Note: the PDK is modified. The flow below ran on ASAP7 with modified .lib files, in which the cells' delays, pin capacitances and power were randomly rescaled. The results are therefore not those of the original ASAP7. The other PDK files (.lef, .gds, wire RC) are unchanged.

## src/rtl/i2c_target_rx_if.sv

```systemverilog
// rtl/i2c_target_rx_if.sv - I2C target receiver bus and byte-stream bundle
interface i2c_target_rx_if;
  logic       i_scl;
  logic       i_sda;
  logic       o_sda_oe;
  logic       o_scl_oe;
  logic [7:0] o_data;
  logic       o_valid;
  logic       i_ready;
  logic       o_busy;

  modport slave (
    input  i_scl, i_sda, i_ready,
    output o_sda_oe, o_scl_oe, o_data, o_valid, o_busy
  );

  modport master (
    output i_scl, i_sda, i_ready,
    input  o_sda_oe, o_scl_oe, o_data, o_valid, o_busy
  );
endinterface

```

## src/rtl/i2c_target_rx.sv

```systemverilog
// rtl/i2c_target_rx.sv - write-only I2C target receiver with address match and ACK
// Define I2C_TARGET_STRETCH_EN for valid/ready backpressure via SCL clock stretching.
module i2c_target_rx #(
  parameter logic [6:0] ADDR        = 7'h48,
  parameter int         SYNC_STAGES = 2
) (
  input logic            i_clk,
  input logic            i_rst_n,
  i2c_target_rx_if.slave bus
);
  typedef enum logic [2:0] {
    S_IDLE, S_ADDR, S_ADDR_ACK, S_DATA, S_DATA_ACK, S_IGNORE
  } state_t;

  state_t                 state_q, state_d;
  logic [SYNC_STAGES-1:0] scl_sync, sda_sync;
  logic                   scl_q, sda_q, scl_s, sda_s;
  logic                   scl_rise, scl_fall, bus_start, bus_stop;
  logic [3:0]             bitcnt_q;
  logic [7:0]             shreg_q, data_q;
  logic                   byte_done_q, valid_q;
  logic                   sda_oe_q, sda_oe_d, busy_q, busy_d, clr_cnt;
  logic                   stretch_q;

  // Bus idles high, so the synchronizers reset to 1 to avoid phantom edges.
  always_ff @(posedge i_clk or negedge i_rst_n) begin
    if (!i_rst_n) begin
      scl_sync <= '1;
      sda_sync <= '1;
      scl_q    <= 1'b1;
      sda_q    <= 1'b1;
    end else begin
      scl_sync <= {scl_sync[SYNC_STAGES-2:0], bus.i_scl};
      sda_sync <= {sda_sync[SYNC_STAGES-2:0], bus.i_sda};
      scl_q    <= scl_s;
      sda_q    <= sda_s;
    end
  end

  assign scl_s     = scl_sync[SYNC_STAGES-1];
  assign sda_s     = sda_sync[SYNC_STAGES-1];
  assign bus_start = scl_s & scl_q & sda_q & ~sda_s;
  assign bus_stop  = scl_s & scl_q & ~sda_q & sda_s;
  assign scl_rise  = scl_s & ~scl_q & ~bus_start & ~bus_stop;
  assign scl_fall  = ~scl_s & scl_q & ~bus_start & ~bus_stop;

  always_ff @(posedge i_clk or negedge i_rst_n) begin
    if (!i_rst_n) begin
      state_q  <= S_IDLE;
      sda_oe_q <= 1'b0;
      busy_q   <= 1'b0;
    end else begin
      state_q  <= state_d;
      sda_oe_q <= sda_oe_d;
      busy_q   <= busy_d;
    end
  end

  always_comb begin
    state_d  = state_q;
    sda_oe_d = sda_oe_q;
    busy_d   = busy_q;
    clr_cnt  = 1'b0;
    if (bus_start) begin
      state_d  = S_ADDR;
      sda_oe_d = 1'b0;
      busy_d   = 1'b0;
      clr_cnt  = 1'b1;
    end else if (bus_stop) begin
      state_d  = S_IDLE;
      sda_oe_d = 1'b0;
      busy_d   = 1'b0;
    end else if (scl_fall) begin
      case (state_q)
        S_ADDR: begin
          if (bitcnt_q == 4'd8) begin
            if (shreg_q[7:1] == ADDR && !shreg_q[0]) begin
              sda_oe_d = 1'b1;
              busy_d   = 1'b1;
              state_d  = S_ADDR_ACK;
            end else begin
              state_d  = S_IGNORE;
            end
          end
        end
        S_ADDR_ACK, S_DATA_ACK: begin
          sda_oe_d = 1'b0;
          clr_cnt  = 1'b1;
          state_d  = S_DATA;
        end
        S_DATA: begin
          if (bitcnt_q == 4'd8) begin
            sda_oe_d = 1'b1;
            state_d  = S_DATA_ACK;
          end
        end
        default: ;
      endcase
    end
  end

  // Byte completion is flagged on the 8th rise and published one cycle later.
  always_ff @(posedge i_clk or negedge i_rst_n) begin
    if (!i_rst_n) begin
      shreg_q     <= 8'h00;
      bitcnt_q    <= 4'd0;
      byte_done_q <= 1'b0;
      data_q      <= 8'h00;
      valid_q     <= 1'b0;
    end else begin
      byte_done_q <= 1'b0;
      if (clr_cnt) begin
        bitcnt_q <= 4'd0;
      end else if (scl_rise && !stretch_q && state_q != S_IDLE && state_q != S_IGNORE) begin
        shreg_q     <= {shreg_q[6:0], sda_s};
        bitcnt_q    <= bitcnt_q + 4'd1;
        byte_done_q <= (state_q == S_DATA) && (bitcnt_q == 4'd7);
      end
      if (byte_done_q) begin
        data_q <= shreg_q;
      end
`ifdef I2C_TARGET_STRETCH_EN
      if (byte_done_q) begin
        valid_q <= 1'b1;
      end else if (valid_q && bus.i_ready) begin
        valid_q <= 1'b0;
      end
`else
      valid_q <= byte_done_q;
`endif
    end
  end

`ifdef I2C_TARGET_STRETCH_EN
  // Hold SCL low after the data ACK while the consumer still owns the last byte.
  always_ff @(posedge i_clk or negedge i_rst_n) begin
    if (!i_rst_n) begin
      stretch_q <= 1'b0;
    end else if (bus_start || bus_stop || (valid_q && bus.i_ready)) begin
      stretch_q <= 1'b0;
    end else if (scl_fall && state_q == S_DATA_ACK && valid_q) begin
      stretch_q <= 1'b1;
    end
  end
  assign bus.o_scl_oe = stretch_q;
`else
  assign stretch_q    = 1'b0;
  assign bus.o_scl_oe = 1'b0;
`endif

  assign bus.o_sda_oe = sda_oe_q;
  assign bus.o_busy   = busy_q;
  assign bus.o_data   = data_q;
  assign bus.o_valid  = valid_q;
endmodule

```

## src/flat_wrapper.sv

```systemverilog
// flat-port wrapper written by rule: the top's interface ports become plain ports
module i2c_target_rx_flat 
#(
  parameter logic [6:0] ADDR        = 7'h48,
  parameter int         SYNC_STAGES = 2
)
  (i_clk, i_rst_n, bus_i_scl, bus_i_sda, bus_i_ready, bus_o_sda_oe, bus_o_scl_oe, bus_o_data, bus_o_valid, bus_o_busy);
  i2c_target_rx_if bus_i ();
  input logic i_clk;
  input logic i_rst_n;
  input wire logic [$bits(bus_i.i_scl)-1:0] bus_i_scl;
  input wire logic [$bits(bus_i.i_sda)-1:0] bus_i_sda;
  input wire logic [$bits(bus_i.i_ready)-1:0] bus_i_ready;
  output wire logic [$bits(bus_i.o_sda_oe)-1:0] bus_o_sda_oe;
  output wire logic [$bits(bus_i.o_scl_oe)-1:0] bus_o_scl_oe;
  output wire logic [$bits(bus_i.o_data)-1:0] bus_o_data;
  output wire logic [$bits(bus_i.o_valid)-1:0] bus_o_valid;
  output wire logic [$bits(bus_i.o_busy)-1:0] bus_o_busy;
  assign bus_i.i_scl = bus_i_scl;
  assign bus_i.i_sda = bus_i_sda;
  assign bus_i.i_ready = bus_i_ready;
  assign bus_o_sda_oe = bus_i.o_sda_oe;
  assign bus_o_scl_oe = bus_i.o_scl_oe;
  assign bus_o_data = bus_i.o_data;
  assign bus_o_valid = bus_i.o_valid;
  assign bus_o_busy = bus_i.o_busy;
  i2c_target_rx #(.ADDR(ADDR), .SYNC_STAGES(SYNC_STAGES)) u_core (.i_clk(i_clk), .i_rst_n(i_rst_n), .bus(bus_i));
endmodule
```

## config.mk

```make
export PLATFORM = asap7
export DESIGN_NAME = i2c_target_rx_flat
export DESIGN_NICKNAME = d
export VERILOG_FILES = /design/src/rtl/i2c_target_rx_if.sv /design/src/rtl/i2c_target_rx.sv /design/src/flat_wrapper.sv
export SDC_FILE = /design/constraint.sdc
export NUM_CORES = 1
export LEC_CHECK = 0
export BUFFER_PORTS_ARGS = -buffer_cell BUFx3_ASAP7_75t_R
export CORE_ASPECT_RATIO = 1.4
export CORE_MARGIN = 1
export CORE_UTILIZATION = 60
export CORNER = WC
export DETAILED_ROUTE_END_ITERATION = 6
export GPL_ROUTABILITY_DRIVEN = 1
export PLACE_DENSITY = 0.8
export SETUP_SLACK_MARGIN = 15.0
export SYNTH_ARGS = -nofsm -noshare
export SYNTH_HDL_FRONTEND = slang
export SYNTH_SLANG_ARGS = --single-unit
export WC_NLDM_LIB_FILES = /design/modified/asap7sc7p5t_AO_RVT_SS_nldm_211120.lib /design/modified/asap7sc7p5t_INVBUF_RVT_SS_nldm_220122.lib /design/modified/asap7sc7p5t_OA_RVT_SS_nldm_211120.lib /design/modified/asap7sc7p5t_SIMPLE_RVT_SS_nldm_211120.lib /design/modified/asap7sc7p5t_SEQ_RVT_SS_nldm_220123.lib
```

## constraint.sdc

```tcl
# times in ps, capacitances in fF
create_clock -name i_clk -period 590 [get_ports i_clk]
set_clock_uncertainty 5 [all_clocks]
set_input_delay 59 -clock i_clk [delete_from_list [all_inputs] [get_ports i_clk]]
set_output_delay 59 -clock i_clk [all_outputs]
set_load 2 [all_outputs]
```

## asap7_excerpts/config.mk

```make
# Excerpt of asap7/config.mk
# A value set with ?= is a default, which the design's own settings replace.
export DONT_USE_CELLS          = *x1p*_ASAP7* *xp*_ASAP7*
export DONT_USE_CELLS          += SDF* ICG*
export IO_PLACER_H             ?= M4
export IO_PLACER_V             ?= M5
export PLACE_DENSITY ?= 0.60
export MIN_ROUTING_LAYER       ?= M2
export MIN_CLK_ROUTING_LAYER   ?= M4
export MAX_ROUTING_LAYER       ?= M7
```

## asap7_excerpts/tech.lef

```lef
# Excerpt of asap7/lef/asap7_tech_1x_201209.lef
LAYER M2
  TYPE ROUTING ;
  DIRECTION HORIZONTAL ;
  WIDTH 0.018 ;
  PITCH 0.045 0.036 ;
END M2
LAYER M3
  TYPE ROUTING ;
  DIRECTION VERTICAL ;
  PITCH 0.036 ;
  WIDTH 0.018 ;
END M3
LAYER M4
  TYPE ROUTING ;
  DIRECTION HORIZONTAL ;
  PITCH 0.048 ;
  WIDTH 0.024 ;
END M4
LAYER M5
  TYPE ROUTING ;
  DIRECTION VERTICAL ;
  PITCH 0.048 ;
  WIDTH 0.024 ;
END M5
LAYER M6
  TYPE ROUTING ;
  DIRECTION HORIZONTAL ;
  PITCH 0.064 ;
  WIDTH 0.032 ;
END M6
LAYER M7
  TYPE ROUTING ;
  DIRECTION VERTICAL ;
  PITCH 0.064 ;
  WIDTH 0.032 ;
  TYPE ROUTING ;
  DIRECTION VERTICAL ;
END M7
# Excerpt of asap7/lef/asap7sc7p5t_28_R_1x_220121a.lef
SITE asap7sc7p5t
  CLASS CORE ;
  SIZE 0.054 BY 0.270 ;
END asap7sc7p5t
```

## asap7_excerpts/setRC.tcl

```tcl
# Excerpt of asap7/setRC.tcl
# kohm/um and fF/um, for estimates until the routed wires are extracted.
set_layer_rc -layer M2 -resistance 4.62311E-02 -capacitance 1.84542E-01
set_layer_rc -layer M3 -resistance 3.63251E-02 -capacitance 1.53955E-01
set_layer_rc -layer M4 -resistance 2.03083E-02 -capacitance 1.89434E-01
set_layer_rc -layer M5 -resistance 1.93005E-02 -capacitance 1.71593E-01
set_layer_rc -layer M6 -resistance 1.18619E-02 -capacitance 1.76146E-01
set_layer_rc -layer M7 -resistance 1.25311E-02 -capacitance 1.47030E-01
set_wire_rc -signal -resistance 3.23151E-02 -capacitance 1.73323E-01
set_wire_rc -clock -resistance 5.13971E-02 -capacitance 1.44549E-01
```

## asap7_excerpts/modified/cells.lib

```liberty
/* modified .lib: these are not the original PDK's values */
/* An excerpt, not the whole library; the values are the modified ones that the flow read. Cells:
   for some kinds of gate, the type with the most instances after synthesis of the first run. It
   also covers part of the worst setup path after synthesis of the first run. Delay tables are given
   for some arcs of that path, cut to the rows and columns near its slews and loads. Where several
   tables fit an arc's edges, the slowest sets its delay; tables that set no delay on this path are
   left out. The other tables are samples, cut to their first index points. Units and nominal
   conditions, the same in each file, are given once. Other cells, attributes and tables are
   omitted. */
/* /design/modified/asap7sc7p5t_AO_RVT_SS_nldm_211120.lib (modified) */
library (asap7sc7p5t_AO_RVT_SS_nldm_211120) {
  delay_model : table_lookup;
  capacitive_load_unit (1,ff);
  leakage_power_unit : "1pW";
  time_unit : "1ps";
  voltage_unit : "1V";
  nom_voltage : 0.63;
  lu_table_template (delay_template_7x7_x1) {
    variable_1 : input_net_transition;
    variable_2 : total_output_net_capacitance;
  }
  cell (AO211x2_ASAP7_75t_R) {
    area : 0.23328;
    pin (Y) {
      direction : output;
      function : "(A1 * A2) + (B) + (C)";
      max_capacitance : 92.16;
      timing () {
        related_pin : "A2";
        timing_sense : positive_unate;
        timing_type : combinational;
        cell_fall (delay_template_7x7_x1) {
          index_1 ("10, 20, 40");
          index_2 ("1.44, 2.88, 5.76");
          values ( \
            "25.1336, 28.68, 34.485", \
            "26.6212, 30.1678, 35.9627", \
            "29.1082, 32.7003, 38.5007" \
          );
        }
      }
    }
    pin (A1) {
      direction : input;
      capacitance : 0.708577;
      rise_capacitance : 0.700965;
      fall_capacitance : 0.708577;
    }
    pin (A2) {
      direction : input;
      capacitance : 0.666942;
      rise_capacitance : 0.663153;
      fall_capacitance : 0.666942;
    }
    pin (B) {
      direction : input;
      capacitance : 0.645122;
      rise_capacitance : 0.637991;
      fall_capacitance : 0.645122;
    }
    pin (C) {
      direction : input;
      capacitance : 0.678492;
      rise_capacitance : 0.678492;
      fall_capacitance : 0.676756;
    }
  }
  cell (AO21x1_ASAP7_75t_R) {
    area : 0.08748;
    leakage_power () {
      value : 3270.92;
    }
    pin (Y) {
      direction : output;
      function : "(A1 * A2) + (B)";
      max_capacitance : 46.08;
    }
    pin (A1) {
      direction : input;
      capacitance : 0.432185;
      rise_capacitance : 0.432185;
      fall_capacitance : 0.42593;
    }
    pin (A2) {
      direction : input;
      capacitance : 0.443732;
      rise_capacitance : 0.443532;
      fall_capacitance : 0.443732;
    }
    pin (B) {
      direction : input;
      capacitance : 0.444478;
      rise_capacitance : 0.441286;
      fall_capacitance : 0.444478;
    }
  }
}
/* /design/modified/asap7sc7p5t_INVBUF_RVT_SS_nldm_220122.lib (modified) */
library (asap7sc7p5t_INVBUF_RVT_SS_nldm_211120) {
  lu_table_template (delay_template_7x7_x1) {
    variable_1 : input_net_transition;
    variable_2 : total_output_net_capacitance;
  }
  cell (BUFx2_ASAP7_75t_R) {
    area : 0.0729;
    leakage_power () {
      value : 2866.57;
    }
    pin (Y) {
      direction : output;
      function : "A";
      max_capacitance : 92.16;
      timing () {
        related_pin : "A";
        timing_sense : positive_unate;
        timing_type : combinational;
        cell_rise (delay_template_7x7_x1) {
          index_1 ("5, 10");
          index_2 ("1.44, 2.88");
          values ( \
            "16.1087, 19.6052", \
            "17.3608, 20.8729" \
          );
        }
      }
    }
    pin (A) {
      direction : input;
      capacitance : 0.582475;
      rise_capacitance : 0.582475;
      fall_capacitance : 0.582331;
    }
  }
  cell (INVx1_ASAP7_75t_R) {
    area : 0.04374;
    leakage_power () {
      value : 1096.09;
    }
    pin (Y) {
      direction : output;
      function : "!A";
      max_capacitance : 46.08;
      timing () {
        related_pin : "A";
        timing_sense : negative_unate;
        timing_type : combinational;
        cell_rise (delay_template_7x7_x1) {
          index_1 ("20, 40");
          index_2 ("0.72, 1.44");
          values ( \
            "9.2781, 12.2176", \
            "12.3023, 16.364" \
          );
        }
      }
    }
    pin (A) {
      direction : input;
      capacitance : 0.682944;
      rise_capacitance : 0.682944;
      fall_capacitance : 0.682172;
    }
  }
}
/* /design/modified/asap7sc7p5t_OA_RVT_SS_nldm_211120.lib (modified) */
library (asap7sc7p5t_OA_RVT_SS_nldm_211120) {
  lu_table_template (delay_template_7x7_x1) {
    variable_1 : input_net_transition;
    variable_2 : total_output_net_capacitance;
  }
  power_lut_template (power_template_7x7_x1) {
    variable_1 : input_transition_time;
    variable_2 : total_output_net_capacitance;
  }
  cell (OA21x2_ASAP7_75t_R) {
    area : 0.10206;
    leakage_power () {
      value : 5814.93;
    }
    pin (Y) {
      direction : output;
      function : "(A1 * B) + (A2 * B)";
      max_capacitance : 92.16;
      timing () {
        related_pin : "A1";
        timing_sense : positive_unate;
        timing_type : combinational;
        cell_rise (delay_template_7x7_x1) {
          index_1 ("5, 10");
          index_2 ("1.44, 2.88, 5.76");
          values ( \
            "18.7223, 22.3197, 28.5985", \
            "19.6716, 23.2739, 29.5548" \
          );
        }
      }
      internal_power () {
        related_pin : "B";
        when : "(!A1 * A2)";
        rise_power (power_template_7x7_x1) {
          index_1 ("5, 10");
          index_2 ("1.44, 2.88, 5.76");
          values ( \
            "0.118382, 0.123583, 0.128428", \
            "0.116726, 0.121743, 0.126672" \
          );
        }
      }
    }
    pin (A1) {
      direction : input;
      capacitance : 0.513005;
      rise_capacitance : 0.508331;
      fall_capacitance : 0.513005;
    }
    pin (A2) {
      direction : input;
      capacitance : 0.542924;
      rise_capacitance : 0.542924;
      fall_capacitance : 0.542145;
    }
    pin (B) {
      direction : input;
      capacitance : 0.531608;
      rise_capacitance : 0.531608;
      fall_capacitance : 0.525547;
    }
  }
}
/* /design/modified/asap7sc7p5t_SIMPLE_RVT_SS_nldm_211120.lib (modified) */
library (asap7sc7p5t_SIMPLE_RVT_SS_nldm_211120) {
  lu_table_template (delay_template_7x7_x1) {
    variable_1 : input_net_transition;
    variable_2 : total_output_net_capacitance;
  }
  power_lut_template (power_template_7x7_x1) {
    variable_1 : input_transition_time;
    variable_2 : total_output_net_capacitance;
  }
  cell (AND2x2_ASAP7_75t_R) {
    area : 0.08748;
    leakage_power () {
      value : 5826.83;
    }
    pin (Y) {
      direction : output;
      function : "(A * B)";
      max_capacitance : 92.16;
    }
    pin (A) {
      direction : input;
      capacitance : 0.487771;
      rise_capacitance : 0.487771;
      fall_capacitance : 0.476498;
    }
    pin (B) {
      direction : input;
      capacitance : 0.534523;
      rise_capacitance : 0.533978;
      fall_capacitance : 0.534523;
    }
  }
  cell (AND5x2_ASAP7_75t_R) {
    area : 0.2916;
    pin (Y) {
      direction : output;
      function : "(A * B * C * D * E)";
      max_capacitance : 368.64;
      timing () {
        related_pin : "E";
        timing_sense : positive_unate;
        timing_type : combinational;
        cell_rise (delay_template_7x7_x1) {
          index_1 ("10, 20");
          index_2 ("5.76, 11.52");
          values ( \
            "46.4669, 59.2572", \
            "47.9426, 60.7785" \
          );
        }
      }
    }
    pin (A) {
      direction : input;
      capacitance : 1.01459;
      rise_capacitance : 1.01177;
      fall_capacitance : 1.01459;
    }
    pin (B) {
      direction : input;
      capacitance : 0.964762;
      rise_capacitance : 0.964762;
      fall_capacitance : 0.931107;
    }
    pin (C) {
      direction : input;
      capacitance : 0.994423;
      rise_capacitance : 0.994423;
      fall_capacitance : 0.960075;
    }
    pin (D) {
      direction : input;
      capacitance : 0.961364;
      rise_capacitance : 0.961364;
      fall_capacitance : 0.919044;
    }
    pin (E) {
      direction : input;
      capacitance : 0.946196;
      rise_capacitance : 0.946196;
      fall_capacitance : 0.904913;
    }
  }
  cell (NAND2x1_ASAP7_75t_R) {
    area : 0.08748;
    leakage_power () {
      value : 2294.78;
    }
    pin (Y) {
      direction : output;
      function : "(!A) + (!B)";
      max_capacitance : 46.08;
      timing () {
        related_pin : "A";
        timing_sense : negative_unate;
        timing_type : combinational;
        cell_rise (delay_template_7x7_x1) {
          index_1 ("5, 10");
          index_2 ("0.72, 1.44");
          values ( \
            "7.69906, 10.1403", \
            "8.54474, 11.007" \
          );
        }
      }
      internal_power () {
        related_pin : "B";
        rise_power (power_template_7x7_x1) {
          index_1 ("5, 10");
          index_2 ("0.72, 1.44");
          values ( \
            "0.11148, 0.114967", \
            "0.106902, 0.111268" \
          );
        }
      }
    }
    pin (A) {
      direction : input;
      capacitance : 1.01739;
      rise_capacitance : 1.01739;
      fall_capacitance : 0.981662;
    }
    pin (B) {
      direction : input;
      capacitance : 1.01689;
      rise_capacitance : 1.01679;
      fall_capacitance : 1.01689;
    }
  }
  cell (OR4x1_ASAP7_75t_R) {
    area : 0.10206;
    leakage_power () {
      value : 2293.15;
    }
    pin (Y) {
      direction : output;
      function : "(A) + (B) + (C) + (D)";
      max_capacitance : 46.08;
      timing () {
        related_pin : "D";
        timing_sense : positive_unate;
        timing_type : combinational;
        cell_fall (delay_template_7x7_x1) {
          index_1 ("10, 20");
          index_2 ("1.44, 2.88");
          values ( \
            "44.3117, 51.2794", \
            "45.5558, 52.5214" \
          );
        }
      }
    }
    pin (A) {
      direction : input;
      capacitance : 0.437651;
      rise_capacitance : 0.437651;
      fall_capacitance : 0.435424;
    }
    pin (B) {
      direction : input;
      capacitance : 0.402805;
      rise_capacitance : 0.39775;
      fall_capacitance : 0.402805;
    }
    pin (C) {
      direction : input;
      capacitance : 0.399624;
      rise_capacitance : 0.393378;
      fall_capacitance : 0.399624;
    }
    pin (D) {
      direction : input;
      capacitance : 0.414707;
      rise_capacitance : 0.40708;
      fall_capacitance : 0.414707;
    }
  }
  cell (TIEHIx1_ASAP7_75t_R) {
    area : 0.04374;
    leakage_power () {
      value : 1.42194;
    }
    pin (H) {
      direction : output;
      function : "1";
    }
  }
  cell (XNOR2x1_ASAP7_75t_R) {
    area : 0.17496;
    leakage_power () {
      value : 7511.4;
    }
    pin (Y) {
      direction : output;
      function : "(A * B) + (!A * !B)";
      max_capacitance : 46.08;
      timing () {
        related_pin : "A";
        timing_sense : positive_unate;
        timing_type : combinational;
        when : "B";
        cell_fall (delay_template_7x7_x1) {
          index_1 ("40, 80");
          index_2 ("0.72, 1.44");
          values ( \
            "27.864, 30.535", \
            "34.5734, 37.4168" \
          );
        }
      }
    }
    pin (A) {
      direction : input;
      capacitance : 1.58813;
      rise_capacitance : 1.57451;
      fall_capacitance : 1.58813;
    }
    pin (B) {
      direction : input;
      capacitance : 1.59819;
      rise_capacitance : 1.59162;
      fall_capacitance : 1.59819;
    }
  }
}
/* /design/modified/asap7sc7p5t_SEQ_RVT_SS_nldm_220123.lib (modified) */
library (asap7sc7p5t_SEQ_RVT_SS_nldm_220123) {
  lu_table_template (delay_template_7x7) {
    variable_1 : input_net_transition;
    variable_2 : total_output_net_capacitance;
  }
  power_lut_template (passive_power_template_7x1) {
    variable_1 : input_transition_time;
  }
  cell (DFFASRHQNx1_ASAP7_75t_R) {
    area : 0.37908;
    leakage_power () {
      value : 9770.71;
    }
    pin (QN) {
      direction : output;
      function : "IQN";
      max_capacitance : 46.08;
      timing () {
        related_pin : "CLK";
        timing_sense : non_unate;
        timing_type : rising_edge;
        cell_fall (delay_template_7x7) {
          index_1 ("5, 10");
          index_2 ("2.88, 5.76, 11.52, 23.04");
          values ( \
            "52.9859, 63.4664, 80.1261, 109.782", \
            "53.9325, 64.4059, 81.0839, 110.711" \
          );
        }
      }
    }
    pin (CLK) {
      direction : input;
      capacitance : 0.464361;
      rise_capacitance : 0.464361;
      fall_capacitance : 0.463734;
      internal_power () {
        when : "(!D * !RESETN * !SETN * !QN)";
        rise_power (passive_power_template_7x1) {
          index_1 ("5, 10");
          values ( \
            "0.169814, 0.168557" \
          );
        }
      }
    }
    pin (D) {
      direction : input;
      capacitance : 0.564758;
      rise_capacitance : 0.564758;
      fall_capacitance : 0.558212;
    }
    pin (RESETN) {
      direction : input;
      capacitance : 0.753307;
      rise_capacitance : 0.753307;
      fall_capacitance : 0.750141;
    }
    pin (SETN) {
      direction : input;
      capacitance : 1.09826;
      rise_capacitance : 1.09826;
      fall_capacitance : 1.09771;
    }
    ff (IQN,IQNN) {
      clear : "!SETN";
      clocked_on : "CLK";
      next_state : "!D";
      preset : "!RESETN";
    }
  }
}
```

(results with the modified .lib)
# Cells and area after synthesis of the first run, for the excerpt's cell types
[synth_cell_usage] lib_cell="DFFASRHQNx1" count=33 area_um2=12.510
[synth_cell_usage] lib_cell="INVx1" count=32 area_um2=1.400
[synth_cell_usage] lib_cell="NAND2x1" count=21 area_um2=1.837
[synth_cell_usage] lib_cell="OA21x2" count=19 area_um2=1.939
[synth_cell_usage] lib_cell="AND2x2" count=6 area_um2=0.525
[synth_cell_usage] lib_cell="OR4x1" count=5 area_um2=0.510
[synth_cell_usage] lib_cell="AO21x1" count=5 area_um2=0.437
[synth_cell_usage] lib_cell="BUFx2" count=5 area_um2=0.364
[synth_cell_usage] lib_cell="XNOR2x1" count=2 area_um2=0.350
[synth_cell_usage] lib_cell="AND5x2" count=1 area_um2=0.292
[synth_cell_usage] lib_cell="AO211x2" count=1 area_um2=0.233
[synth_cell_usage] lib_cell="TIEHIx1" count=1 area_um2=0.044
[synth_cell_usage] lib_cell="other types (15)" count=25 area_um2=2.872
[synth_cell_usage] lib_cell="all cells" count=156 area_um2=23.313

# Worst setup path after synthesis of the first run, arc by arc
# No wires, ideal clock.
[synth_launch] kind="reg2reg" launch_clock_arrival_ps=0.0
[synth_arcs] lib_cell="DFFASRHQNx1" arc="CLK -> QN" edge_in_out="rise -> fall" input_transition_ps=0.0 fanout=8 load_cap_fF=6.54 cell_delay_ps=64.8
[synth_arcs] lib_cell="XNOR2x1" arc="A -> Y" edge_in_out="fall -> fall" input_transition_ps=48.0 fanout=2 load_cap_fF=1.37 cell_delay_ps=31.7
[synth_arcs] lib_cell="AO211x2" arc="A2 -> Y" edge_in_out="fall -> fall" input_transition_ps=20.7 fanout=3 load_cap_fF=1.69 cell_delay_ps=27.3
[synth_arcs] lib_cell="OR4x1" arc="D -> Y" edge_in_out="fall -> fall" input_transition_ps=12.2 fanout=3 load_cap_fF=2.88 cell_delay_ps=51.5
[synth_arcs] lib_cell="INVx1" arc="A -> Y" edge_in_out="fall -> rise" input_transition_ps=30.5 fanout=1 load_cap_fF=0.95 cell_delay_ps=12.0
[synth_arcs] lib_cell="AND5x2" arc="E -> Y" edge_in_out="rise -> rise" input_transition_ps=14.0 fanout=1 load_cap_fF=0.56 cell_delay_ps=35.5
[synth_capture] t_arrival_ps=222.8 t_required_ps=567.7 slack_ps=344.9

(results with the modified .lib)
==> results_dict.tcl, run 1 <==
set metrics [dict create \
    status "finished, final reports clean" \
    tightest_slew_ps 235 \
    first_pass_iters 2 \
    final_util 0.725 \
    multi_input_area_um2 8.66 \
    setup_tns_ps 0 \
    placed_area_um2 26.9 \
    gr-total-overflow 0 \
    synth_seq_cells 33 \
    fillCellCount 194 \
    hold_depth 2 \
    ys.flop_type "DFFASRHQNx1" \
    hold_class "primary input to register" \
    worstRegToRegCells 4 \
    critPathTopFamily "compound AO/OA/AOI/OAI gates" \
    nNetsFinal 209 \
    finalInstanceArea_um2 27.7 \
    slowest_delay_ps 108 \
    p_sw_mw 0.0481 \
    crit_path_start_kind "register" \
    cts_buffer_depth 2 \
    m2Wirelength_um 105 \
    post-route-min-period_ps 319 \
    route.detailed.drc 0 \
    powerDensity_nw_per_um2 4150 \
    path_buf_inv 0 \
    synth_cells 156 \
    synth_common_cells "33 x DFFASRHQNx1, 32 x INVx1, 21 x NAND2x1" \
    yosys-top-cells-area "DFFASRHQNx1 54%, OA21x2 8.3%, NAND2x1 7.9%" \
    ys_warn_count 1 \
    detail-route-antenna-nets 0 \
    critPathSlowestCell "AOI211x1" \
    hold_end "u_core.scl_sync[0]" \
    max_cap_viol_count 0 \
    ioPinCount 17 \
    arrival_ps 348 \
    place_congestion 0.510 \
    rows 27 \
    swShare 0.419 \
    reg2reg_slack_ps 271 \
    required_ps 619 \
    hpwl_um 251 \
    rsz0062_at_grt "false" \
    seq_area_frac_synth 0.537 \
    m3_length_um 199 \
    synth_largest_area_cell "DFFASRHQNx1" \
    die_w_um 7.27 \
    maxSlewHeadroom 0.266 \
    vias 1388 \
    cp_max_fo 17 \
    diodes 0 \
    grt_pass1_wl_um 599 \
    clk_pin_slew_ps 31 \
    via_per_inst 5.36 \
    timing.final.crit_share 0.540 \
    area_growth_syn_to_layout_pct 18.8 \
    die-area_um2 68.1 \
    core_area_um2 38.2 \
    post_cts_resized 0 \
    seq_power_share 0.487 \
    drive_gt1_frac 0.283 \
    p_leak_nw 614 \
    rr_endpoint "u_core.bitcnt_q[0]" \
    syn_area_um2 23.3 \
    clock_latency_ps 51 \
    max_freq_ghz 3.14 \
    synth_most_common_cell "DFFASRHQNx1" \
    hold_violations 0 \
    r2r_start "u_core.state_q[2]" \
    synth.top_cell.area_share 0.537 \
    critPathLaunch "u_core.state_q[2]" \
    hold_start "bus_i_scl" \
    wl_m4_um 29 \
    power.share.clock 0.232 \
    combPwrFrac 0.281 \
    start_util 0.611 \
    cts_tree "done" \
    cts.sinks 33 \
    h-tree-depth 2 \
    wl_um 342 \
    p_int_mw 0.0662 \
    setup_slack_ps 271 \
    die_h_um 9.38 \
    setup_violations 0 \
    crit_chain "XNOR2x1 -> AOI211x1 -> XNOR2x2 -> AND3x1" \
    numCtsBuffers 5 \
    async_flop_share 1.00 \
    cp-end-kind "register" \
    grt_usage 0.0697 \
    dp_slack_ps 276 \
    grt_max_degree 34 \
    avgSynthCellArea_um2 0.149 \
    drt_iter0_markers 36 \
    path_class "register to register" \
    slew_violations 0 \
    portBuffers 14 \
    ys_types 27 \
    vdd_drop_max_mv 1.97 \
    detail_route.wl_per_cell_um 1.32 \
    cts-root-buf "BUFx2" \
    register_area_um2 12.5 \
    grt_pass1_vias 1391 \
]
==> cells in the final DEF (no fill, tap or decap) <==
master	count
AND2x2	6
AND2x4	1
AND3x1	5
AND4x1	1
AND5x1	2
AND5x2	1
AO211x2	1
AO21x1	5
AOI211x1	1
AOI21x1	1
BUFx2	8
BUFx3	14
BUFx8	1
DFFASRHQNx1	33
INVx1	32
INVx3	1
NAND2x1	21
OA211x2	2
OA21x2	19
OAI21x1	3
OR2x2	1
OR2x4	2
OR3x1	1
OR4x1	5
TIEHIx1	33
TIELOx1	1
XNOR2x1	2
XNOR2x2	1
XOR2x1	1
==> layer usage <==
metal	global-route usage	vias up	share of wire
M4	0.0291	13	0.085
M7	0	-	0
M5	0.0287	0	0.026
M3	0.153	67	0.58
M1	-	547	-
M6	0	0	0
M2	0.128	761	0.31
==> cells by family after synthesis <==
logic type	Yosys count	share of synthesized area
AND/OR/NAND/NOR	46	0.193
AO/OA/AOI/OAI	32	0.149
flip-flops	33	0.537
buffers and inverters	39	0.0882
other	2	0.00375
XOR/XNOR	4	0.0294
==> power by group through the flow <==
stage	sequential [mW]	combinational (mW)	clock, mW
final	0.0560	0.0323	0.0266
after global routing	0.0570	0.0340	0.0284
after detailed placement	0.0565	0.0316	0
after global placement	0.0560	0.0311	0
after CTS	0.0559	0.0320	0.0270
after floorplan	0.0546	0.0293	0
==> metrics by stage <==
stage,instances,hold WS [ps],power (mW)
2_1_floorplan,188,28.4,0.0839
3_3_place_gp,249,28.7,0.0871
3_5_place_dp,249,29.1,0.0882
4_1_cts,257,2.98,0.115
5_1_grt,259,16.1,0.119
6_report,259,20.9,0.115
==> how the worst max path moves through the flow <==
stage / cells past startpoint / end
after floorplan: 5 / u_core.byte_done_q
after global placement: 4 / u_core.bitcnt_q[0]
after detailed placement: 4 / u_core.bitcnt_q[0]
after CTS: 4 / u_core.bitcnt_q[0]
after global routing: 4 / u_core.bitcnt_q[0]
final: 4 / u_core.bitcnt_q[0]
==> state kept, by name, summed over array words and instances, names as in the netlist, 2 cells and up <==
signal,cells
u_core.bitcnt_q,4
u_core.bus.o_data,8
u_core.scl_sync,2
u_core.sda_sync,2
u_core.shreg_q,8
u_core.state_q,3
==> layout make-up <==
type                    instances  share of cell area
clock buffers                   7              0.0221
repair buffers                 16              0.0495
inverters                      32              0.0506
multi-input cells              82               0.313
clock inverters                 1             0.00263
tie cells                      34              0.0537
flip-flops and latches         33               0.452
well taps                      54              0.0569
==> timing repair <==
action | CTS | global route
hold buffers | 0 | 2
setup buffers | 0 | 0
endpoints found under the hold margin | 0 | 2
(Power assumes the default switching activity.)
==> run 2: changes to the inputs <==
--- a/config.mk
+++ b/config.mk
@@ -8,11 +8,11 @@
 export BUFFER_PORTS_ARGS = -buffer_cell BUFx3_ASAP7_75t_R
 export CORE_ASPECT_RATIO = 1.4
 export CORE_MARGIN = 1
-export CORE_UTILIZATION = 60
+export CORE_UTILIZATION = 53
 export CORNER = WC
 export DETAILED_ROUTE_END_ITERATION = 6
 export GPL_ROUTABILITY_DRIVEN = 1
-export PLACE_DENSITY = 0.8
+export PLACE_DENSITY = 0.75
 export SETUP_SLACK_MARGIN = 15.0
 export SYNTH_ARGS = -nofsm -noshare
 export SYNTH_HDL_FRONTEND = slang
==> constraint.sdc (replaced) <==
# times in ps, capacitances in fF
create_clock -name i_clk -period 262 [get_ports i_clk]
set_clock_uncertainty 5 [all_clocks]
set_input_delay 26.2 -clock i_clk [delete_from_list [all_inputs] [get_ports i_clk]]
set_output_delay 26.2 -clock i_clk [all_outputs]
set_load 2 [all_outputs]
(results with the modified .lib)
==> results_dict.tcl, run 2 (synthesis gave the netlist of run 1 again) <==
set metrics [dict create \
    fillCellCount 237 \
    first_pass_iters 2 \
    grt_usage 0.0648 \
    die-area_um2 74.9 \
    cts-root-buf "BUFx2" \
    detail_route.wl_per_cell_um 1.35 \
    detail-route-antenna-nets 0 \
    grt_pass1_wl_um 624 \
    cts_setup_buffers 0 \
    p_leak_nw 628 \
    powerDensity_nw_per_um2 9230 \
    slew_violations 0 \
    max_cap_viol_count 0 \
    arrival_ps 269 \
    grt_pass1_vias 1380 \
    maxSlewHeadroom 0.619 \
    area_growth_syn_to_layout_pct 21.5 \
    post_cts_resized 0 \
    setup_violations 0 \
    diodes 0 \
    start_util 0.554 \
    hpwl_um 273 \
    hold_class "primary input to register" \
    crit_path_start_kind "register" \
    timing.final.crit_share 0.918 \
    vias 1453 \
    rows 28 \
    die_w_um 7.61 \
    rsz0062_at_grt "false" \
    tightest_slew_ps 122 \
    via_per_inst 5.40 \
    route.detailed.drc 0 \
    gr-total-overflow 0 \
    required_ps 290 \
    die_h_um 9.85 \
    drive_gt1_frac 0.310 \
    ctsHoldBuffers 5 \
    final_cell_mix "33 x DFFASRHQNx1, 33 x TIEHIx1, 32 x INVx1, 21 x NAND2x1, 19 x OA21x2" \
    grt_max_degree 34 \
    status "finished, final reports clean" \
    final_util 0.674 \
    cts.sinks 33 \
    nNetsFinal 217 \
    path_class "register to register" \
    h-tree-depth 2 \
    core_area_um2 42.0 \
    setup_tns_ps 0 \
    clk_pin_slew_ps 33 \
    cts_tree "done" \
    place_congestion 0.485 \
    cp-end-kind "register" \
    ioPinCount 17 \
    clock_latency_ps 50 \
    post-route-min-period_ps 241 \
    hold_violations 0 \
    portBuffers 14 \
    numCtsBuffers 5 \
    wl_um 363 \
    drt_iter0_markers 19 \
    vdd_drop_max_mv 3.85 \
    cp_max_fo 5 \
    max_freq_ghz 4.16 \
    cts_buffer_depth 2 \
]
-- run 2: changes by cell type in the layout (fill, tap and decap cells not counted), sizes merged --
cell,delta
BUF,+8
-- run 2: through the flow --
| stage | cell area, um^2 | total power [mW] | instances | hold slack (ps) | setup slack, ps |
|---|---|---|---|---|---|
| 5_1_grt | 28.3 | 0.273 | 269 | 0.660 | 19.1 |
| 3_5_place_dp | 27.3 | 0.201 | 256 | 26.4 | 28.8 |
| 2_1_floorplan | 24.7 | 0.188 | 188 | -0.650 | 16.9 |
| 3_3_place_gp | 27.3 | 0.200 | 256 | 26.4 | 29.8 |
| 4_1_cts | 28.3 | 0.262 | 269 | 4.32 | 22.4 |
| 6_report | 28.3 | 0.261 | 269 | 4.77 | 21.4 |
-- run 2: critical path, cell delays in order (launching register included) --
cell	delay, ps
DFFASRHQNx1	55
BUFx2	30
INVx1	12
AND5x1	47
OA21x2	28
OA211x2	24
OA211x2	22
-- run 2: worst paths after layout --
kind / startpoint / end / slack [ps] / cells past startpoint
max in group asynchronous: i_rst_n / u_core.sda_sync[0] / 198 / 2
setup reg to reg: u_core.state_q[0] / u_core.state_q[2] / 21 / 6
setup / recovery: u_core.state_q[0] / u_core.state_q[2] / 21 / 6
min in group asynchronous: i_rst_n / u_core.bus.o_data[2] / 8 / 2
hold / removal: bus_i_sda / u_core.sda_sync[0] / 5 / 3
hold reg to reg: u_core.sda_sync[0] / u_core.sda_sync[1] / 28 / 1
-- run 2: power breakdown --
group	total, mW	internal, mW	switching (mW)
registers	0.121	0.0983	0.0221
clock network	0.0604	0.0191	0.0413
logic	0.0803	0.0342	0.0457
-- run 2: layout make-up --
class,instances,area [um^2],area share
clock buffer,7,0.612,0.0216
clock inverter,1,0.0729,0.00257
inverter,32,1.40,0.0494
multi-input combinational,82,8.66,0.306
sequential,33,12.5,0.442
tap,56,1.63,0.0576
tie,34,1.49,0.0525
timing repair buffer,24,1.95,0.0690
-- run 2: routing by layer --
metal  GRT usage  share of wire  up-vias  wire (um)
M1             -              -      563          -
M2         0.125           0.33      807        120
M3         0.141           0.56       66        204
M4        0.0236          0.072       17         26
M5        0.0262          0.033        0         12
M6             0              0        0          0
M7             0              0        -          0
==> run 3: changes to the inputs <==
--- a/config.mk
+++ b/config.mk
@@ -5,9 +5,10 @@
 export SDC_FILE = /design/constraint.sdc
 export NUM_CORES = 1
 export LEC_CHECK = 0
+export ABC_AREA = 1
 export BUFFER_PORTS_ARGS = -buffer_cell BUFx3_ASAP7_75t_R
 export CORE_ASPECT_RATIO = 1.4
-export CORE_MARGIN = 1
+export CORE_MARGIN = 1.2
 export CORE_UTILIZATION = 53
 export CORNER = WC
 export DETAILED_ROUTE_END_ITERATION = 6
(results with the modified .lib)
==> results_dict.tcl, run 3 <==
set metrics [dict create \
    required_ps 302 \
    h-tree-depth 2 \
    cts-root-buf "BUFx2" \
    finalNonFillerCells 284 \
    detail-route-antenna-nets 0 \
    drt_iter0_markers 11 \
    hold_violations 0 \
    tightest_slew_ps 109 \
    gr-total-overflow 0 \
    slowest_delay_ps 75 \
    numCtsBuffers 5 \
    rows 29 \
    critPathSlowestCell "DFFASRHQNx1" \
    synth.top_cell.area_share 0.501 \
    path_class "register to register" \
    async_flop_share 1.00 \
    vias 1480 \
    powerDensity_nw_per_um2 8600 \
    slew_violations 0 \
    grt_pass1_wl_um 637 \
    arrival_ps 257 \
    final_cell_mix "33 x DFFASRHQNx1, 33 x TIEHIx1, 28 x INVx1, 22 x NAND2x1, 19 x NOR2x1" \
    max_freq_ghz 4.61 \
    die-area_um2 86.3 \
    cp-end-kind "register" \
    critPathTopFamily "flip-flops" \
    max_cap_viol_count 0 \
    core_area_um2 44.8 \
    clk_pin_slew_ps 32 \
    ys_warn_count 1 \
    wl_um 357 \
    grt_usage 0.0570 \
    avgSynthCellArea_um2 0.145 \
    hold_class "primary input to register" \
    place_inst 271 \
    route.detailed.drc 0 \
    die_w_um 8.20 \
    nNetsFinal 230 \
    synth_largest_area_cell "DFFASRHQNx1" \
    cts_setup_buffers 0 \
    ys.flop_type "DFFASRHQNx1" \
    p_leak_nw 564 \
    crit_chain "INVx4 -> NOR2x2 -> OAI21x1 -> BUFx2 -> NOR2x1 -> AO21x2" \
    grt_pass1_vias 1475 \
    hpwl_um 284 \
    synth_seq_cells 33 \
    clock_latency_ps 50 \
    vdd_drop_max_mv 4.94 \
    status "finished, final reports clean" \
    synth_most_common_cell "DFFASRHQNx1" \
    crit_path_start_kind "register" \
    grt_max_degree 34 \
    post-route-min-period_ps 217 \
    maxSlewHeadroom 0.658 \
    cts_buffer_depth 2 \
    cp_max_fo 8 \
    synth_cells 172 \
    ioPinCount 17 \
    rsz0062_at_grt "false" \
    cts.sinks 33 \
    portBuffers 14 \
    yosys-top-cells-area "DFFASRHQNx1 50%, NAND2x1 7.7%, NOR2x1 6.7%" \
    total_power_mw 0.254 \
    post_cts_resized 0 \
    setup_violations 0 \
    drive_gt1_frac 0.221 \
    path_buf_inv 2 \
    placed_area_um2 28.6 \
    cts_tree "done" \
    detail_route.wl_per_cell_um 1.26 \
    finalInstanceArea_um2 29.5 \
    timing.final.crit_share 0.827 \
    syn_area_um2 25.0 \
    ys_types 26 \
    area_growth_syn_to_layout_pct 18.1 \
    setup_tns_ps 0 \
    diodes 0 \
    seq_area_frac_synth 0.501 \
    first_pass_iters 2 \
    via_per_inst 5.21 \
    die_h_um 10.5 \
    start_util 0.558 \
    synth_common_cells "33 x DFFASRHQNx1, 28 x INVx1, 22 x NAND2x1" \
    place_congestion 0.474 \
]
-- run 3: cell count changes after synthesis, sizes merged, moves of 4 or more --
cell	before	now
NOR2	0	20
OA21	19	0
AOI21	1	11
AO21	5	13
NAND3	0	6
OAI21	3	9
OR4	5	0
NAND2	21	25
-- run 3: metrics by stage --
step / worst slack (ps) / utilization / hold slack (ps)
floorplan: 70.6 / - / -0.650
global placement: 51.3 / 0.638 / 26.4
detailed placement: 48.2 / 0.638 / 26.4
CTS: 43.4 / 0.659 / 4.01
global route: 36.7 / 0.659 / 2.44
finish: 45.2 / 0.659 / 5.77
-- run 3: kinds of logic (layout without fill, tap and decap cells) --
family / Yosys count / in the layout / share of synthesized area
other cells: 2 / 34 / 0.00350
flops: 33 / 33 / 0.501
simple gates: 61 / 61 / 0.241
buf+inv: 40 / 62 / 0.0957
compound gates: 35 / 35 / 0.153
xor+xnor: 1 / 1 / 0.00642
-- run 3: worst paths after layout --
kind / slack [ps] / startpoint / cells after the start / to
max: 45 / u_core.state_q[2] / 6 / u_core.shreg_q[7]
min: 6 / bus_i_sda / 3 / u_core.sda_sync[0]
max reg2reg: 45 / u_core.state_q[2] / 6 / u_core.shreg_q[7]
min reg2reg: 28 / u_core.sda_sync[0] / 1 / u_core.sda_sync[1]
max in group asynchronous: 200 / i_rst_n / 2 / u_core.scl_sync[0]
min in group asynchronous: 9 / i_rst_n / 2 / u_core.bus.o_data[3]
-- run 3: report_power, final --
part / switching (mW) / internal (mW) / total [mW]
clock network: 0.0397 / 0.0128 / 0.0525
logic: 0.0500 / 0.0254 / 0.0758
registers: 0.0281 / 0.0973 / 0.125
-- run 3: layout make-up --
class                   instances  area [um^2]
fillers                       235         15.3
tie cells                      34         1.49
flip-flops and latches         33         12.5
clock inverters                 2        0.117
well taps                      58         1.69
clock buffers                   6        0.437
inverters                      34         1.62
multi-input cells              97         10.0
repair buffers                 20         1.66
-- run 3: repair_timing --
| item | 4_1_cts | 5_1_grt |
|---|---|---|
| hold buffers | 5 | 0 |
| endpoints found under the hold margin | 29 | 0 |
| setup endpoints to repair | 0 | 0 |
-- run 3: routing by layer --
metal / up-vias / wire, um / GRT usage
M6: 0 / 0 / 0
M2: 821 / 121 / 0.105
M1: 592 / - / -
M7: - / 0 / 0
M5: 0 / 7 / 0.0189
M4: 12 / 22 / 0.0192
M3: 55 / 206 / 0.132
-- run 3: worst min-delay path: cells and delay by family --
kind	cells	cell delay, ps
buffers and inverters	3	47
